$ cat config.mk
export PLATFORM = asap7
export DESIGN_NAME = io_read_responder
export DESIGN_NICKNAME = d
export VERILOG_FILES = /design/src/rtl/io_read_responder.sv
export SDC_FILE = /design/constraint.sdc
export NUM_CORES = 1
export LEC_CHECK = 0
export BUFFER_PORTS_ARGS = -buffer_cell BUFx4_ASAP7_75t_R
export CAP_MARGIN = 30
export CORE_ASPECT_RATIO = 0.5
export CORE_MARGIN = 1
export CORE_UTILIZATION = 48
export CORNER = BC
export CTS_CLUSTER_DIAMETER = 50
export DETAILED_ROUTE_END_ITERATION = 8
export PLACE_DENSITY = 0.86
export SLEW_MARGIN = 20
export SYNTH_ARGS = -nofsm -noshare
export SYNTH_HDL_FRONTEND = slang
export SYNTH_SLANG_ARGS = --single-unit
$ cat constraint.sdc
# times in ps, capacitances in fF
create_clock -name clk -period 250 [get_ports clk]
set_clock_uncertainty 10 [all_clocks]
set_input_delay 50 -clock clk [delete_from_list [all_inputs] [get_ports clk]]
set_output_delay 50 -clock clk [all_outputs]
set_load 10 [all_outputs]
$ cat src/rtl/io_read_responder.sv
// io_read_responder: load-side responder for the memory-mapped region map.
// Decodes a load into data memory or an I/O register, waits out the memory
// latency, and returns one extended word per request. It also synchronises
// the switches and buttons and keeps read-to-clear sticky button presses.
module io_read_responder #(
    parameter int unsigned MEM_LAT = 1,
    parameter int unsigned SW_W    = 16,
    parameter int unsigned BTN_W   = 4
) (
    input  logic              clk,
    input  logic              reset,
    input  logic              rd_req,
    input  logic [15:0]       rd_addr,
    input  logic [2:0]        rd_funct3,
    output logic              rd_ready,
    output logic              rd_valid,
    output logic [31:0]       rd_data,
    output logic              rd_err,
    output logic              mem_re,
    output logic [10:0]       mem_addr,
    input  logic [31:0]       mem_rdata,
    input  logic [31:0]       leds_q,
    input  logic [31:0]       seg_q,
    input  logic [31:0]       lcd_q,
    input  logic [SW_W-1:0]   sw_in,
    input  logic [BTN_W-1:0]  btn_in
);

    localparam int unsigned CNT_W = 3;

    typedef enum logic [1:0] {
        S_IDLE,
        S_MEMWAIT,
        S_RESP
    } state_t;

    state_t             state_q;
    logic [CNT_W-1:0]   cnt_q;
    logic [1:0]         lane_q;
    logic [2:0]         f3_q;
    logic               mem_re_q;
    logic [10:0]        mem_addr_q;
    logic               rd_valid_q;
    logic [31:0]        rd_data_q;
    logic               rd_err_q;

    logic [SW_W-1:0]    sw_s1_q;
    logic [SW_W-1:0]    sw_s2_q;
    logic [BTN_W-1:0]   btn_s1_q;
    logic [BTN_W-1:0]   btn_s2_q;
    logic [BTN_W-1:0]   sticky_q;
    logic [BTN_W-1:0]   sticky_d;

    logic               in_mem;
    logic               is_led;
    logic               is_seg;
    logic               is_lcd;
    logic               is_sw;
    logic               is_btn;
    logic               f3_bad;
    logic               misalign;
    logic               req_err;
    logic               btn_clr;
    logic [31:0]        io_word;

    // Select lane and sign/zero-extend according to the load funct3.
    function automatic logic [31:0] load_ext(input logic [31:0] w,
                                             input logic [1:0]  lane,
                                             input logic [2:0]  f3);
        logic [31:0] sh;
        logic [7:0]  b;
        logic [15:0] h;
        sh = w >> {lane, 3'b000};
        b  = sh[7:0];
        h  = lane[1] ? w[31:16] : w[15:0];
        case (f3)
            3'b000:  load_ext = {{24{b[7]}}, b};
            3'b001:  load_ext = {{16{h[15]}}, h};
            3'b010:  load_ext = w;
            3'b100:  load_ext = {24'h000000, b};
            3'b101:  load_ext = {16'h0000, h};
            default: load_ext = 32'h0000_0000;
        endcase
    endfunction

    // Region decode, error classification, I/O source mux and sticky update.
    always_comb begin
        in_mem   = (rd_addr[15:11] == 5'b00001);
        is_led   = (rd_addr == 16'h1C00);
        is_seg   = (rd_addr == 16'h1C08) || (rd_addr == 16'h1C09);
        is_lcd   = (rd_addr == 16'h1C0C);
        is_sw    = (rd_addr == 16'h1E00);
        is_btn   = (rd_addr == 16'h1E04);
        f3_bad   = (rd_funct3 == 3'b011) || (rd_funct3[2:1] == 2'b11);
        misalign = ((rd_funct3[1:0] == 2'b01) && rd_addr[0]) ||
                   ((rd_funct3[1:0] == 2'b10) && (rd_addr[1:0] != 2'b00));
        req_err  = f3_bad || misalign ||
                   !(in_mem || is_led || is_seg || is_lcd || is_sw || is_btn);

        io_word = 32'h0000_0000;
        if (is_led) begin
            io_word = leds_q;
        end else if (is_seg) begin
            io_word = seg_q;
        end else if (is_lcd) begin
            io_word = lcd_q;
        end else if (is_sw) begin
            io_word = 32'(sw_s2_q);
        end else if (is_btn) begin
            io_word[BTN_W-1:0]     = btn_s2_q;
            io_word[BTN_W+15:16]   = sticky_q;
        end

        // A rise seen at the clearing edge survives the clear.
        btn_clr  = (state_q == S_IDLE) && rd_req && is_btn && !req_err;
        sticky_d = (btn_clr ? '0 : sticky_q) | (btn_s1_q & ~btn_s2_q);
    end

    // Input synchronisers and sticky press register.
    always_ff @(posedge clk) begin
        if (reset) begin
            sw_s1_q  <= '0;
            sw_s2_q  <= '0;
            btn_s1_q <= '0;
            btn_s2_q <= '0;
            sticky_q <= '0;
        end else begin
            sw_s1_q  <= sw_in;
            sw_s2_q  <= sw_s1_q;
            btn_s1_q <= btn_in;
            btn_s2_q <= btn_s1_q;
            sticky_q <= sticky_d;
        end
    end

    // Request FSM; the wait counter expires one edge after reaching zero so
    // the capture lands MEM_LAT edges after the memory samples mem_re.
    always_ff @(posedge clk) begin
        if (reset) begin
            state_q    <= S_IDLE;
            cnt_q      <= '0;
            lane_q     <= '0;
            f3_q       <= '0;
            mem_re_q   <= 1'b0;
            mem_addr_q <= '0;
            rd_valid_q <= 1'b0;
            rd_data_q  <= '0;
            rd_err_q   <= 1'b0;
        end else begin
            rd_valid_q <= 1'b0;
            mem_re_q   <= 1'b0;
            case (state_q)
                S_IDLE: begin
                    if (rd_req) begin
                        if (in_mem && !req_err) begin
                            lane_q     <= rd_addr[1:0];
                            f3_q       <= rd_funct3;
                            mem_re_q   <= 1'b1;
                            mem_addr_q <= rd_addr[10:0];
                            cnt_q      <= CNT_W'(MEM_LAT);
                            state_q    <= S_MEMWAIT;
                        end else begin
                            rd_data_q  <= req_err ? 32'h0000_0000
                                                  : load_ext(io_word, rd_addr[1:0], rd_funct3);
                            rd_err_q   <= req_err;
                            rd_valid_q <= 1'b1;
                            state_q    <= S_RESP;
                        end
                    end
                end
                S_MEMWAIT: begin
                    if (cnt_q == '0) begin
                        rd_data_q  <= load_ext(mem_rdata, lane_q, f3_q);
                        rd_err_q   <= 1'b0;
                        rd_valid_q <= 1'b1;
                        state_q    <= S_RESP;
                    end else begin
                        cnt_q <= cnt_q - CNT_W'(1);
                    end
                end
                S_RESP: begin
                    state_q <= S_IDLE;
                end
                default: begin
                    state_q <= S_IDLE;
                end
            endcase
        end
    end

    assign rd_ready = (state_q == S_IDLE) && !reset;
    assign rd_valid = rd_valid_q;
    assign rd_data  = rd_data_q;
    assign rd_err   = rd_err_q;
    assign mem_re   = mem_re_q;
    assign mem_addr = mem_addr_q;

endmodule

## Word-level counts from Yosys, hierarchy flattened

Cells that the tools add are included.
Widths: inputs -> output; s select.

- Bitwise operators: 5
- Shifts and indexed selects: 2
- Equality and inequality tests: 25
- Add/subtract/negate cells: 1
- Reductions and logical operators: 31
- Multiplexer cells: 35

Operator list:

| cell | count |
|---|---|
| $pmux 32 s5 | 2 |
| $mux 32 | 7 |
| $eq 16x13->1 const B | 6 |
| $pmux 32 s2 | 1 |
| $shr 32x5->8 | 2 |
| $mux 16 | 2 |
| $mux 4 | 5 |
| $eq 3x3->1 const B | 4 |
| $mux 12 | 1 |
| $logic_or 1x1->1 | 10 |
| $ne 2x2->1 const B | 5 |
| $eq 3x2->1 const B | 3 |
| $logic_not 3->1 | 3 |
| $mux 3 | 3 |
| $reduce_and 4->1 | 2 |
| $logic_and 1x1->1 | 7 |
| $mux 1 | 7 |
| $eq 3x1->1 const B | 2 |
| $mux 2 | 3 |
| $pmux 3 s2 | 1 |
| $eq 5x1->1 const B | 1 |
| $and 4x4->4 | 1 |
| $eq 2x1->1 const B | 2 |
| $eq 2x2->1 const B | 2 |
| 12 further kinds | 17 |

- Register bits after elaboration: 100

## Depth between registers and ports, before layout

Gate-level depths: netlist of the first run.

- Word-level depth: 13
- Depth in mapped cells: 10

## Least setup slack after synthesis of the first run

OpenSTA, ideal clock, no wires.

- Path kind: input to register
- From: input rd_addr[1]
- To: register rd_data_q[21], in the netlist rd_data[21]
- Stages: 10
- Setup time: 15.0 ps
- Arrival: 249.1 ps
- Setup slack: -24.2 ps
- Cell sequence: BUFx6f -> OR5x2 -> NOR2x2 -> AND5x1 -> OR5x1 -> AO32x1 -> BUFx6f -> BUFx12f -> OA21x2 -> OA21x2

- Longest elaborated chain between the ends: 12
- Elaborated cells between the ends (all ways): 33
- Those cells by class: 7 x eq/ne; 1 x shift; 10 x mux; 15 x reduce/logical

RTL lines:

| element | RTL line | source |
|---|---|---|
| start, declared | 13 | `input logic [15:0] rd_addr,` |
| parallel branches: the longest is 12 deep, another holds $mux 32 | - |  |
| end signal, assigned | 163 | `rd_data_q <= req_err ? 32'h0000_0000` |
| end signal, assigned | 173 | `rd_data_q <= load_ext(mem_rdata, lane_q, f3_q);` |
| end, declared | 44 | `logic [31:0] rd_data_q;` |

Several ways; the timed one is not identified. The select of a mux whose other input is x is not followed.
A chain may end at the register's enable or synchronous reset.

## Final worst setup path of the first run

- From: register mem_addr_q[1], in the netlist mem_addr[1]
- To: output mem_addr[1]

RTL lines:

| element | RTL line | source |
|---|---|---|
| start, declared | 42 | `logic [10:0] mem_addr_q;` |
| start signal, assigned | 159 | `mem_addr_q <= rd_addr[10:0];` |
| end, declared | 20 | `output logic [10:0] mem_addr,` |

No word-level cell between the ends.

==> metrics.md, run 1 <==
| Metric | Value |
|---|---|
| Status | finished, final reports clean |
| Post-synthesis instance total | 695 |
| Number of sinks handled by clock tree synthesis | 98 |
| Worst supply voltage drop on vdd | 0.004856 V |
| Synthesized area | 85.91 um^2 |
| Critical Setup Path Class | reg -> out |
| Ratio of final minimum period to clock period | 97.07% |
| Number of filler cells placed in the layout | 890 |
| Number of buffers on the longest clock path | 2 |
| Total design power | 1.347 mW |
| Number of buffers added for setup after CTS | 0 |
| Setup repair after global routing missed its margin | false |
| DRC violation count after routing | 0 |
| Max-cap viol count | 0 |
| Wire length of the first global-routing pass | 3724 um |
| Count of endpoints failing setup in the final report | 0 |
| Final Util | 65.98% |
| Clk Tree Root Cell | BUFx4_ASAP7_75t_R |
| Number of register bits inferred by synthesis | 98 |
| Part of the Yosys area used for sequential elements | 33.27% |
| Shortest period the worst path allows | 242.7 ps |
| Sum of overflow across all layers after global routing | 0 |
| Total core area | 173.0 um^2 |
| Number of global-route vias before repair | 7291 |
| Slew at the pin closest to its max-slew limit | 101.1 ps |
| All-Layer GR Usage | 12.17% |
| Required time of the worst setup path | 190 ps |
| Proportion of layout cells with a drive suffix above 1 | 54.97% |
| Max-slew headroom at the worst pin | 68.41% |
| Area added between synthesis and finish | 32.88% |
| Routability-driven placement congestion ratio | 0.6207 |
| Starting density of the core | 49.65% |
| Highest Clock Rate | 4121 MHz |
| Number of buffers created by CTS | 9 |
| Skew-Pair Late Insertion Delay | 52 ps |
| Final-stage net count | 1100 |
| Number of distinct library cells after synthesis | 33 |
| Number of cell rows | 34 |
| Die boundary height | 11.46 um |
| Clock tree from TritonCTS | done |
| Final hold violations | 0 |
| Startpoint type of the worst setup path | flip-flop |
| Largest net degree at the start of global routing | 45 |
| Via density | 7.903 |
| Initial DRC count | 246 |
| Drt first pass iters | 4 |
| Standby leakage power | 76.47 nW |
| Wire length after detailed routing | 2450 um |
| Half-perimeter wire length of the detailed placement result | 1992 um |
| Worst min-delay path class | in -> reg |
| Hold slack final | 1.991 ps |
| Via count of the routed design | 7927 |
| Highest fanout seen on the critical path | 10 |
| Die Footprint | 239.7 um^2 |
| Final cell count without fillers | 1003 |
| Post-Synthesis Mean Instance Area | 0.1236 um^2 |
| Power density over the cells | 11800 nW/um^2 |
| Depth of the CTS H-tree | 3 |
| M2 wire length | 845 um |
| Worst-path clk slew | 27 ps |
| Total of warnings raised by yosys | 1 |
| CP Capture Type | output port |
| Count of final max-slew check failures | 0 |
| M4 Routed Length | 347 um |
| Drt wl/cell | 2.443 um |
| # IOs | 217 |
| Port bufs | 216 |
| Number of antenna cells inserted | 0 |
| Count of placed standard cells including taps | 983 |
| Number of routed nets with antenna violations | 0 |
| CP arrival | 183 ps |
| Die Width | 20.92 um |
| M3 WL post-DR | 1045 um |
| Net count after synthesis | 865 |
[cell type report]
type	count	area (um^2)	share of cell area [%]
sequential	98	28.58	25.04
inverter	82	3.616	3.168
multi-input combinational	460	49.35	43.24
timing repair buffer	279	28.26	24.75
clock inverter	7	1.443	1.265
tap	68	1.983	1.737
clock buffer	9	0.9185	0.8047
[state kept, by name, summed over array words and instances, names as in the netlist, 2 cells and up]
name	cells
sw_s1_q	16
rd_data	32
btn_s1_q	4
sticky_q	4
cnt_q	3
sw_s2_q	16
state_q	2
f3_q	3
btn_s2_q	4
mem_addr	10
[worst max-delay path: stages, from the launching register on]
cell and delay, ps:
DFFHQNx1_ASAP7_75t_R 49, INVx1_ASAP7_75t_R 25, BUFx3_ASAP7_75t_R 25, BUFx4_ASAP7_75t_R 29
[metal layers]
layer,GRT usage (%),up-vias,part of all wire [%]
M1,-,2974,-
M2,28.26,4026,34
M3,21.57,733,43
M4,4.054,194,14
M5,6.208,0,8.7
M6,0,0,0
M7,0,-,0
[path summary, 6_finish.rpt]
| kind | cells past startpoint | slack (ps) | start | end |
|---|---|---|---|---|
| setup / recovery | 3 | 7 | mem_addr[1]$_SDFFE_PP0P_ | mem_addr[1] |
| hold / removal | 2 | 2 | sw_in[13] | sw_s1_q[13]$_SDFF_PP0_ |
| setup reg to reg | 7 | 15 | state_q[0]$_SDFFE_PP0P_ | rd_data[30]$_SDFFE_PP0P_ |
| hold reg to reg | 1 | 22 | sw_s1_q[3]$_SDFF_PP0_ | sw_s2_q[3]$_SDFF_PP0_ |
[placed cells by master, fill, tap and decap left out, types with 2 or more instances in the layout]
cell type	n
NAND2x1_ASAP7_75t_R	24
AND4x1_ASAP7_75t_R	7
AO21x1_ASAP7_75t_R	51
INVx1_ASAP7_75t_R	80
OAI21x1_ASAP7_75t_R	13
BUFx2_ASAP7_75t_R	4
AND3x1_ASAP7_75t_R	15
AOI211x1_ASAP7_75t_R	3
BUFx3_ASAP7_75t_R	46
OR5x1_ASAP7_75t_R	4
OR3x1_ASAP7_75t_R	13
OR2x2_ASAP7_75t_R	6
INVx5_ASAP7_75t_R	3
NOR2x1_ASAP7_75t_R	29
AND5x1_ASAP7_75t_R	9
AOI221x1_ASAP7_75t_R	6
AO22x1_ASAP7_75t_R	14
AO22x2_ASAP7_75t_R	4
OR4x1_ASAP7_75t_R	13
OA21x2_ASAP7_75t_R	101
AO32x1_ASAP7_75t_R	3
DFFHQNx1_ASAP7_75t_R	98
NOR3x1_ASAP7_75t_R	4
OA211x2_ASAP7_75t_R	21
AND2x2_ASAP7_75t_R	59
OAI22x1_ASAP7_75t_R	2
CKINVDCx6p67_ASAP7_75t_R	2
AOI21x1_ASAP7_75t_R	15
NOR2x2_ASAP7_75t_R	2
INVx2_ASAP7_75t_R	2
AO222x2_ASAP7_75t_R	21
AO221x1_ASAP7_75t_R	18
BUFx4_ASAP7_75t_R	225
BUFx6f_ASAP7_75t_R	13
[timing repair]
action,in CTS,in global routing
gates resized for setup,0,0
hold buffers,0,4
endpoints found under the hold margin,0,4
[cells by family after synthesis]
group	share of synthesized area [%]
buffers and inverters	9.420
AOI/OAI and AO/OA	37.14
DFF	33.27
and+or+nand+nor	20.18
[power breakdown]
group	switching [mW]	internal (mW)	leakage (nW)
combinational	0.163	0.192	59.2
clock	0.246	0.117	1.40
sequential	0.0124	0.615	15.9
total	0.422	0.924	76.5
[Yosys cell counts, drive strengths merged]
library cell  count  area share [%]
AO21             51             5.2
AO222            21             4.3
OAI22             2            0.34
OR5               5            0.70
AOI21            15             2.0
OR2               6            0.61
AND3             15             1.5
AOI211            3            0.61
OA31              1            0.25
AO32              3            0.41
AOI221            6             1.4
AND4              7            0.83
NAND2            24             2.4
NOR3              4            0.75
AND5              9             1.2
OA211            21             2.9
OA21            101              12
AO22             18             2.7
DFFHQN           98              33
INV              82             4.2
AO33              1            0.17
BUF              55             5.2
OR3              13             1.3
AO221            18             3.1
OAI21            13             1.8
NOR2             31             3.2
OR4              13             1.5
AND2             59             6.0
[metrics by stage]
stage / instance area [um^2] / setup WS [ps] / TNS (ps)
after floorplan: 86.55 / -20.94 / -372.6
after global placement: 111.5 / -39.45 / -1511
after detailed placement: 111.5 / -42.36 / -1608
after CTS: 113.9 / 8.851 / 0
after global routing: 114.1 / 2.416 / 0
final: 114.1 / 7.336 / 0
(Power assumes the default switching activity.)
==> run 2: changes to the inputs <==
MAX_ROUTING_LAYER = M5   (was unset)
==> run 2 against run 1 <==
  * Total power rose by 3.8%
  * Critical path type unchanged
  * Highest routed layer unchanged
  * Global-route usage rose by 3.9 points
  * Fmax fell by 0.56%
  * Cell area barely moved
  * Final cell count fell by 0.30%
  * Non-clock buffer count fell by 3
  * Hold slack improved by 0.61 ps
==> metrics.md, run 2 (synthesis gave the netlist of run 1 again) <==
| Metric | Value |
|---|---|
| Number of cell rows | 34 (unchanged) |
| Number of global-route vias before repair | 7284 (-0.096%) |
| Drt first pass iters | 4 (unchanged) |
| Max-slew headroom at the worst pin | 73.14% (+4.7 points) |
| Buffer and inverter count on the worst path | 3 (unchanged) |
| Initial DRC count | 271 (+10%) |
| Starting density of the core | 49.65% (unchanged) |
| Wire length of the first global-routing pass | 3770 um (+1.2%) |
| Routability-driven placement congestion ratio | 0.6721 (+8.3%) |
| Ratio of final minimum period to clock period | 97.61% (+0.55 points) |
| Total negative setup slack | 0 ps (unchanged) |
| M4 Routed Length | 340 um (-2.0%) |
| DRC violation count after routing | 0 (unchanged) |
| Register-to-register path setup slack | 11 ps (-4 ps) |
| Final Cell Area | 114.2 um^2 (about the same) |
| Commonest cells after routing, fill and taps aside | BUFx4_ASAP7_75t_R, OA21x2_ASAP7_75t_R, DFFHQNx1_ASAP7_75t_R, INVx1_ASAP7_75t_R, AND2x2_ASAP7_75t_R |
| Die boundary height | 11.46 um (unchanged) |
| Cell family contributing the most delay on the critical path | buffers and inverters |
| Count of endpoints failing setup in the final report | 0 (unchanged) |
| Max-cap viol count | 0 (unchanged) |
| Endpoint of the most critical setup path | mem_addr[1] |
| Number of sinks handled by clock tree synthesis | 98 (unchanged) |
| Standby leakage power | 76.92 nW (+0.59%) |
| Leading cell type in the layout, fill and taps excluded | BUFx4_ASAP7_75t_R |
| Slew at the pin closest to its max-slew limit | 85.97 ps (-15.14 ps) |
| Total design power | 1.397 mW (+3.8%) |
| Via density | 7.781 (-1.5%) |
| Half-perimeter wire length of the detailed placement result | 2001 um (+0.44%) |
| Worst flop-to-flop path startpoint | state_q[0]$_SDFFE_PP0P_ |
| Worst-path clk slew | 26 ps (about the same) |
| Die Width | 20.92 um (unchanged) |
| Shortest period the worst path allows | 244.0 ps (+1.368 ps) |
| Clk Tree Root Cell | BUFx4_ASAP7_75t_R |
| Maximum cell stage delay along the critical path | 51 ps (about the same) |
| Launch point of the worst path | mem_addr[1]$_SDFFE_PP0P_ |
| Highest Clock Rate | 4098 MHz (-0.56%) |
| Number of antenna cells inserted | 0 (unchanged) |
| Number of buffers created by CTS | 9 (unchanged) |
| Final hold violations | 0 (unchanged) |
| Critical path depth in cells | 3 (unchanged) |
| Startpoint type of the worst setup path | flip-flop |
| Placed standard-cell area | 111.6 um^2 (about the same) |
| Worst supply voltage drop on vdd | 0.004961 V (+2.2%) |
| All-Layer GR Usage | 16.03% (+3.9 points) |
| Sum of overflow across all layers after global routing | 0 (unchanged) |
| # IOs | 217 (unchanged) |
| Die Footprint | 239.7 um^2 (unchanged) |
| Count of final max-slew check failures | 0 (unchanged) |
| Setup repair after global routing missed its margin | false |
| Highest fanout seen on the critical path | 10 (unchanged) |
| Skew-Pair Late Insertion Delay | 51 ps (about the same) |
| Crit Reg-Reg Endpoint | rd_data[28]$_SDFFE_PP0P_ |
| Largest net degree at the start of global routing | 65 (+44%) |
| Number of buffers on the longest clock path | 2 (unchanged) |
| Required time of the worst setup path | 190 ps (about the same) |
| M2 wire length | 861 um (+1.9%) |
| Wire length after detailed routing | 2462 um (+0.49%) |
| Depth of the CTS H-tree | 3 (unchanged) |
| Worst min-delay path class | in -> reg |
| Via count of the routed design | 7781 (-1.8%) |
| CP Capture Type | output port |
| M3 WL post-DR | 1036 um (-0.86%) |
| PostCTS Resize Cnt | 0 (unchanged) |
| Critical Setup Path Class | reg -> out |
| Number of routed nets with antenna violations | 0 (unchanged) |
| Proportion of layout cells with a drive suffix above 1 | 54.83% (-0.14 points) |
| Path depth of the worst reg2reg path | 7 (unchanged) |
| Area added between synthesis and finish | 32.98% (about the same) |
| CP arrival | 184 ps (about the same) |
| Drt wl/cell | 2.462 um (+0.79%) |
| Highest-delay cell along the critical path | DFFHQNx1_ASAP7_75t_R |
| Cells along the critical path | INVx1 -> BUFx3 -> BUFx4 |
| Total core area | 173.0 um^2 (unchanged) |
| Port bufs | 216 (unchanged) |
| Largest register FFs | 32 (unchanged) |
| Final-stage net count | 1097 (-0.27%) |
| Status | finished, final reports clean |
| Power density over the cells | 12230 nW/um^2 (+3.7%) |
| Clock tree from TritonCTS | done |
[run 2: how the worst min path moves through the flow]
stage,start,endpoint,slack (ps),cells past startpoint
finish,sw_in[1],sw_s1_q[1]$_SDFF_PP0_,3,2
detailed placement,sw_s1_q[7]$_SDFF_PP0_,sw_s2_q[7]$_SDFF_PP0_,23,1
floorplan,sw_s1_q[0]$_SDFF_PP0_,sw_s2_q[0]$_SDFF_PP0_,23,1
CTS,sw_in[6],sw_s1_q[6]$_SDFF_PP0_,2,2
global route,sw_in[14],sw_s1_q[14]$_SDFF_PP0_,0.1,2
global placement,sw_s1_q[1]$_SDFF_PP0_,sw_s2_q[1]$_SDFF_PP0_,23,1
[run 2: area by class of cell]
type	instances	area [um^2]
Inverter	82	3.616
Clock inverter	6	1.152
Clock buffer	10	1.356
Fill cell	865	58.77
Multi-Input combinational cell	460	49.35
Timing Repair Buffer	276	28.20
Sequential cell	98	28.58
Tap cell	68	1.983
[run 2: power breakdown]
| part | total [mW] | switching, mW | internal (mW) | leakage (nW) |
|---|---|---|---|---|
| logic | 0.355 | 0.163 | 0.192 | 59.2 |
| registers | 0.628 | 0.0125 | 0.615 | 15.9 |
| clock network | 0.414 | 0.247 | 0.168 | 1.80 |
| total | 1.40 | 0.423 | 0.974 | 76.9 |
[run 2: per-stage QoR]
step | hold WS (ps) | utilization (%) | setup WS, ps | cells
CTS | 2.055 | 65.94 | 7.500 | 998
global placement | 23.19 | 64.50 | -38.99 | 982
global route | 0.1178 | 66.03 | 1.899 | 1000
floorplan | 22.84 | - | -20.94 | 695
detailed placement | 23.15 | 64.50 | -41.03 | 982
finish | 2.597 | 66.03 | 5.969 | 1000
[run 2: routing by layer]
metal	vias to the layer above	part of all wire [%]	GRT usage [%]
M3	735	42	22.10
M4	211	14	4.381
M6	0	0	-
M7	-	0	-
M2	3867	35	27.97
M5	0	9.1	6.345
M1	2968	-	-
[run 2: timing repair]
item | 4_1_cts | 5_1_grt
hold endpoints to repair | 0 | 2
hold buffers | 0 | 2
setup buffers | 0 | 0
==> run 3: changes to the inputs <==
RECOVER_POWER = 50   (was unset)
REMOVE_ABC_BUFFERS = 1   (was unset)
==> run 3 against run 2 <==
  * Count of clock-buffer cells in the layout fell by 1
  * Highest routed layer unchanged
  * Clock power fell by 8.2%
  * Sequential cell count is the same
  * Worst setup slack better by 4.3 ps
==> metrics.md, run 3 (synthesis gave the netlist of run 1 again) <==
| Metric | Value |
|---|---|
| Status | finished, final reports clean |
| # IOs | 217 (unchanged) |
| Part of the power in the clock network | 27.9% (-1.8 points) |
| Proportion of layout cells with a drive suffix above 1 | 54.42% (-0.41 points) |
| DRC violation count after routing | 0 (unchanged) |
| Required time of the worst setup path | 283 ps (+93 ps) |
| Count of placed standard cells including taps | 982 (unchanged) |
| Routability-driven placement congestion ratio | 0.6730 (+0.13%) |
| Drt first pass iters | 5 (+1) |
| Worst setup slack before clock tree synthesis | -41.46 ps (-0.4210 ps) |
| Via count of the routed design | 7862 (+1.0%) |
| Count of final max-slew check failures | 0 (unchanged) |
| Wire length of the first global-routing pass | 3811 um (+1.1%) |
| Commonest cells after routing, fill and taps aside | BUFx4_ASAP7_75t_R, OA21x2_ASAP7_75t_R, DFFHQNx1_ASAP7_75t_R, INVx1_ASAP7_75t_R, AND2x2_ASAP7_75t_R |
| Final hold violations | 0 (unchanged) |
| Hold slack final | 1.835 ps (-0.7618 ps) |
| Clock tree from TritonCTS | done |
| Starting density of the core | 49.65% (unchanged) |
| Setup WS post-layout | 10.29 ps (+4.323 ps) |
| Total core area | 173.0 um^2 (unchanged) |
| Number of sinks handled by clock tree synthesis | 98 (unchanged) |
| Power spent charging and discharging nets | 434.5 uW (+2.8%) |
| Area added between synthesis and finish | 31.96% |
| Startpoint type of the worst setup path | input pin |
| Worst supply voltage drop on vdd | 0.005056 V (+1.9%) |
| Wire length after detailed routing | 2495 um (+1.3%) |
| Slew at the pin closest to its max-slew limit | 162.5 ps (+76.50 ps) |
| Worst-path clk slew | 27 ps (about the same) |
| Count of endpoints failing setup in the final report | 0 (unchanged) |
| Leading cell type in the layout, fill and taps excluded | BUFx4_ASAP7_75t_R |
| Internal Dissipation | 925.8 uW (-5.0%) |
| Via density | 7.807 (+0.34%) |
| Combinational share of power | 25.9% (+0.5 points) |
| Max-cap viol count | 0 (unchanged) |
| Clk Tree Root Cell | BUFx4_ASAP7_75t_R |
| Highest fanout seen on the critical path | 18 (+8) |
| Number of buffers created by CTS | 9 (unchanged) |
| Number of global-route vias before repair | 7474 (+2.6%) |
| Number of antenna cells inserted | 0 (unchanged) |
| Placed standard-cell area | 111.4 um^2 (-0.13%) |
| Die boundary height | 11.46 um (unchanged) |
| Port bufs | 216 (unchanged) |
| PostCTS Resize Cnt | 0 (unchanged) |
| Die Footprint | 239.7 um^2 (unchanged) |
| Power density over the cells | 12000 nW/um^2 (-1.9%) |
| Buffer and inverter count on the worst path | 3 (unchanged) |
| CP Capture Type | flip-flop |
| Proportion of total power due to net switching | 31.94% (+1.7 points) |
| Standby leakage power | 75.48 nW (-1.9%) |
| Critical Setup Path Class | in -> reg |
| Half-perimeter wire length of the detailed placement result | 2004 um (+0.15%) |
| Setup repair after global routing missed its margin | false |
| Maximum cell stage delay along the critical path | 45 ps (-6 ps) |
| Skew-Pair Late Insertion Delay | 53 ps (about the same) |
| Number of buffers on the longest clock path | 2 (unchanged) |
| Largest net degree at the start of global routing | 65 (unchanged) |
| CP arrival | 272 ps (+88 ps) |
| Sum of overflow across all layers after global routing | 0 (unchanged) |
| Cells along the critical path | BUFx4 -> OR5x2 -> NOR2x2 -> BUFx3 -> AND4x1 -> OR4x1 -> OA211x2 -> BUFx6f -> OA21x2 -> OA31x2 |
| Depth of the CTS H-tree | 3 (unchanged) |
| Initial DRC count | 277 (+2.2%) |
| Number of cell rows | 34 (unchanged) |
| Cell family contributing the most delay on the critical path | simple AND/OR/NAND/NOR gates |
| Final cell count without fillers | 1007 (+0.70%) |
| Drt wl/cell | 2.478 um (+0.64%) |
| Ratio of final minimum period to clock period | 95.88% (-1.7 points) |
| Highest-delay cell along the critical path | OR5x2_ASAP7_75t_R |
| Number of buffers added for setup after CTS | 0 (unchanged) |
| Shortest period the worst path allows | 239.7 ps (-4.323 ps) |
| Worst min-delay path class | in -> reg |
| Highest Clock Rate | 4172 MHz (+1.8%) |
| Max-slew headroom at the worst pin | 49.23% (-24 points) |
| Number of routed nets with antenna violations | 0 (unchanged) |
| Flop pwr share | 46.1% (+1.2 points) |
| Final Cell Area | 113.4 um^2 (-0.77%) |
| Die Width | 20.92 um (unchanged) |
| Largest register FFs | 32 (unchanged) |
| Final-stage net count | 1104 (+0.64%) |
| All-Layer GR Usage | 16.25% (+0.21 points) |
-- run 3: metrics by stage --
stage | power (mW) | utilization (%) | TNS (ps)
floorplan | 0.8292 | - | -2394
detailed placement | 1.003 | 64.41 | -1318
finish | 1.360 | 65.52 | 0
global route | 1.393 | 65.52 | 0
CTS | 1.361 | 65.70 | 0
global placement | 0.9995 | 64.41 | -1250
-- run 3: path summary, 6_finish.rpt --
| path | from | end | slack (ps) | cells past startpoint |
|---|---|---|---|---|
| max reg2reg | mem_addr[1]$_SDFFE_PP0P_ | rd_data[18]$_SDFFE_PP0P_ | 15 | 8 |
| max | rd_addr[7] | rd_data[6]$_SDFFE_PP0P_ | 10 | 10 |
| min | sw_in[9] | sw_s1_q[9]$_SDFF_PP0_ | 2 | 2 |
| min reg2reg | sw_s1_q[15]$_SDFF_PP0_ | sw_s2_q[15]$_SDFF_PP0_ | 22 | 1 |
-- run 3: power groups by stage --
stage / Combinational (mW) / Clock (mW) / Sequential (mW)
CTS: 0.353 / 0.380 / 0.628
finish: 0.353 / 0.380 / 0.628
global placement: 0.350 / 0 / 0.650
floorplan: 0.180 / 0 / 0.649
detailed placement: 0.352 / 0 / 0.650
global route: 0.363 / 0.400 / 0.629
-- run 3: cell type report --
class	instances	area [um^2]
Fill cell	875	59.65
Timing Repair Buffer	283	27.75
Multi-Input combinational cell	460	49.24
Sequential cell	98	28.58
Tap cell	68	1.983
Clock inverter	7	1.312
Clock buffer	9	0.9185
Inverter	82	3.587
-- run 3: repair_timing --
item / 4_1_cts / 5_1_grt
hold buffers: 0 / 9
endpoints found under the hold margin: 0 / 9
setup endpoints to repair: 0 / 0
-- run 3: layer usage --
layer  wire [um]  GRT usage (%)
M2           804          26.94
M3          1091          23.12
M4           374          4.970
M5           224          6.498
M6             0              -
M7             0              -
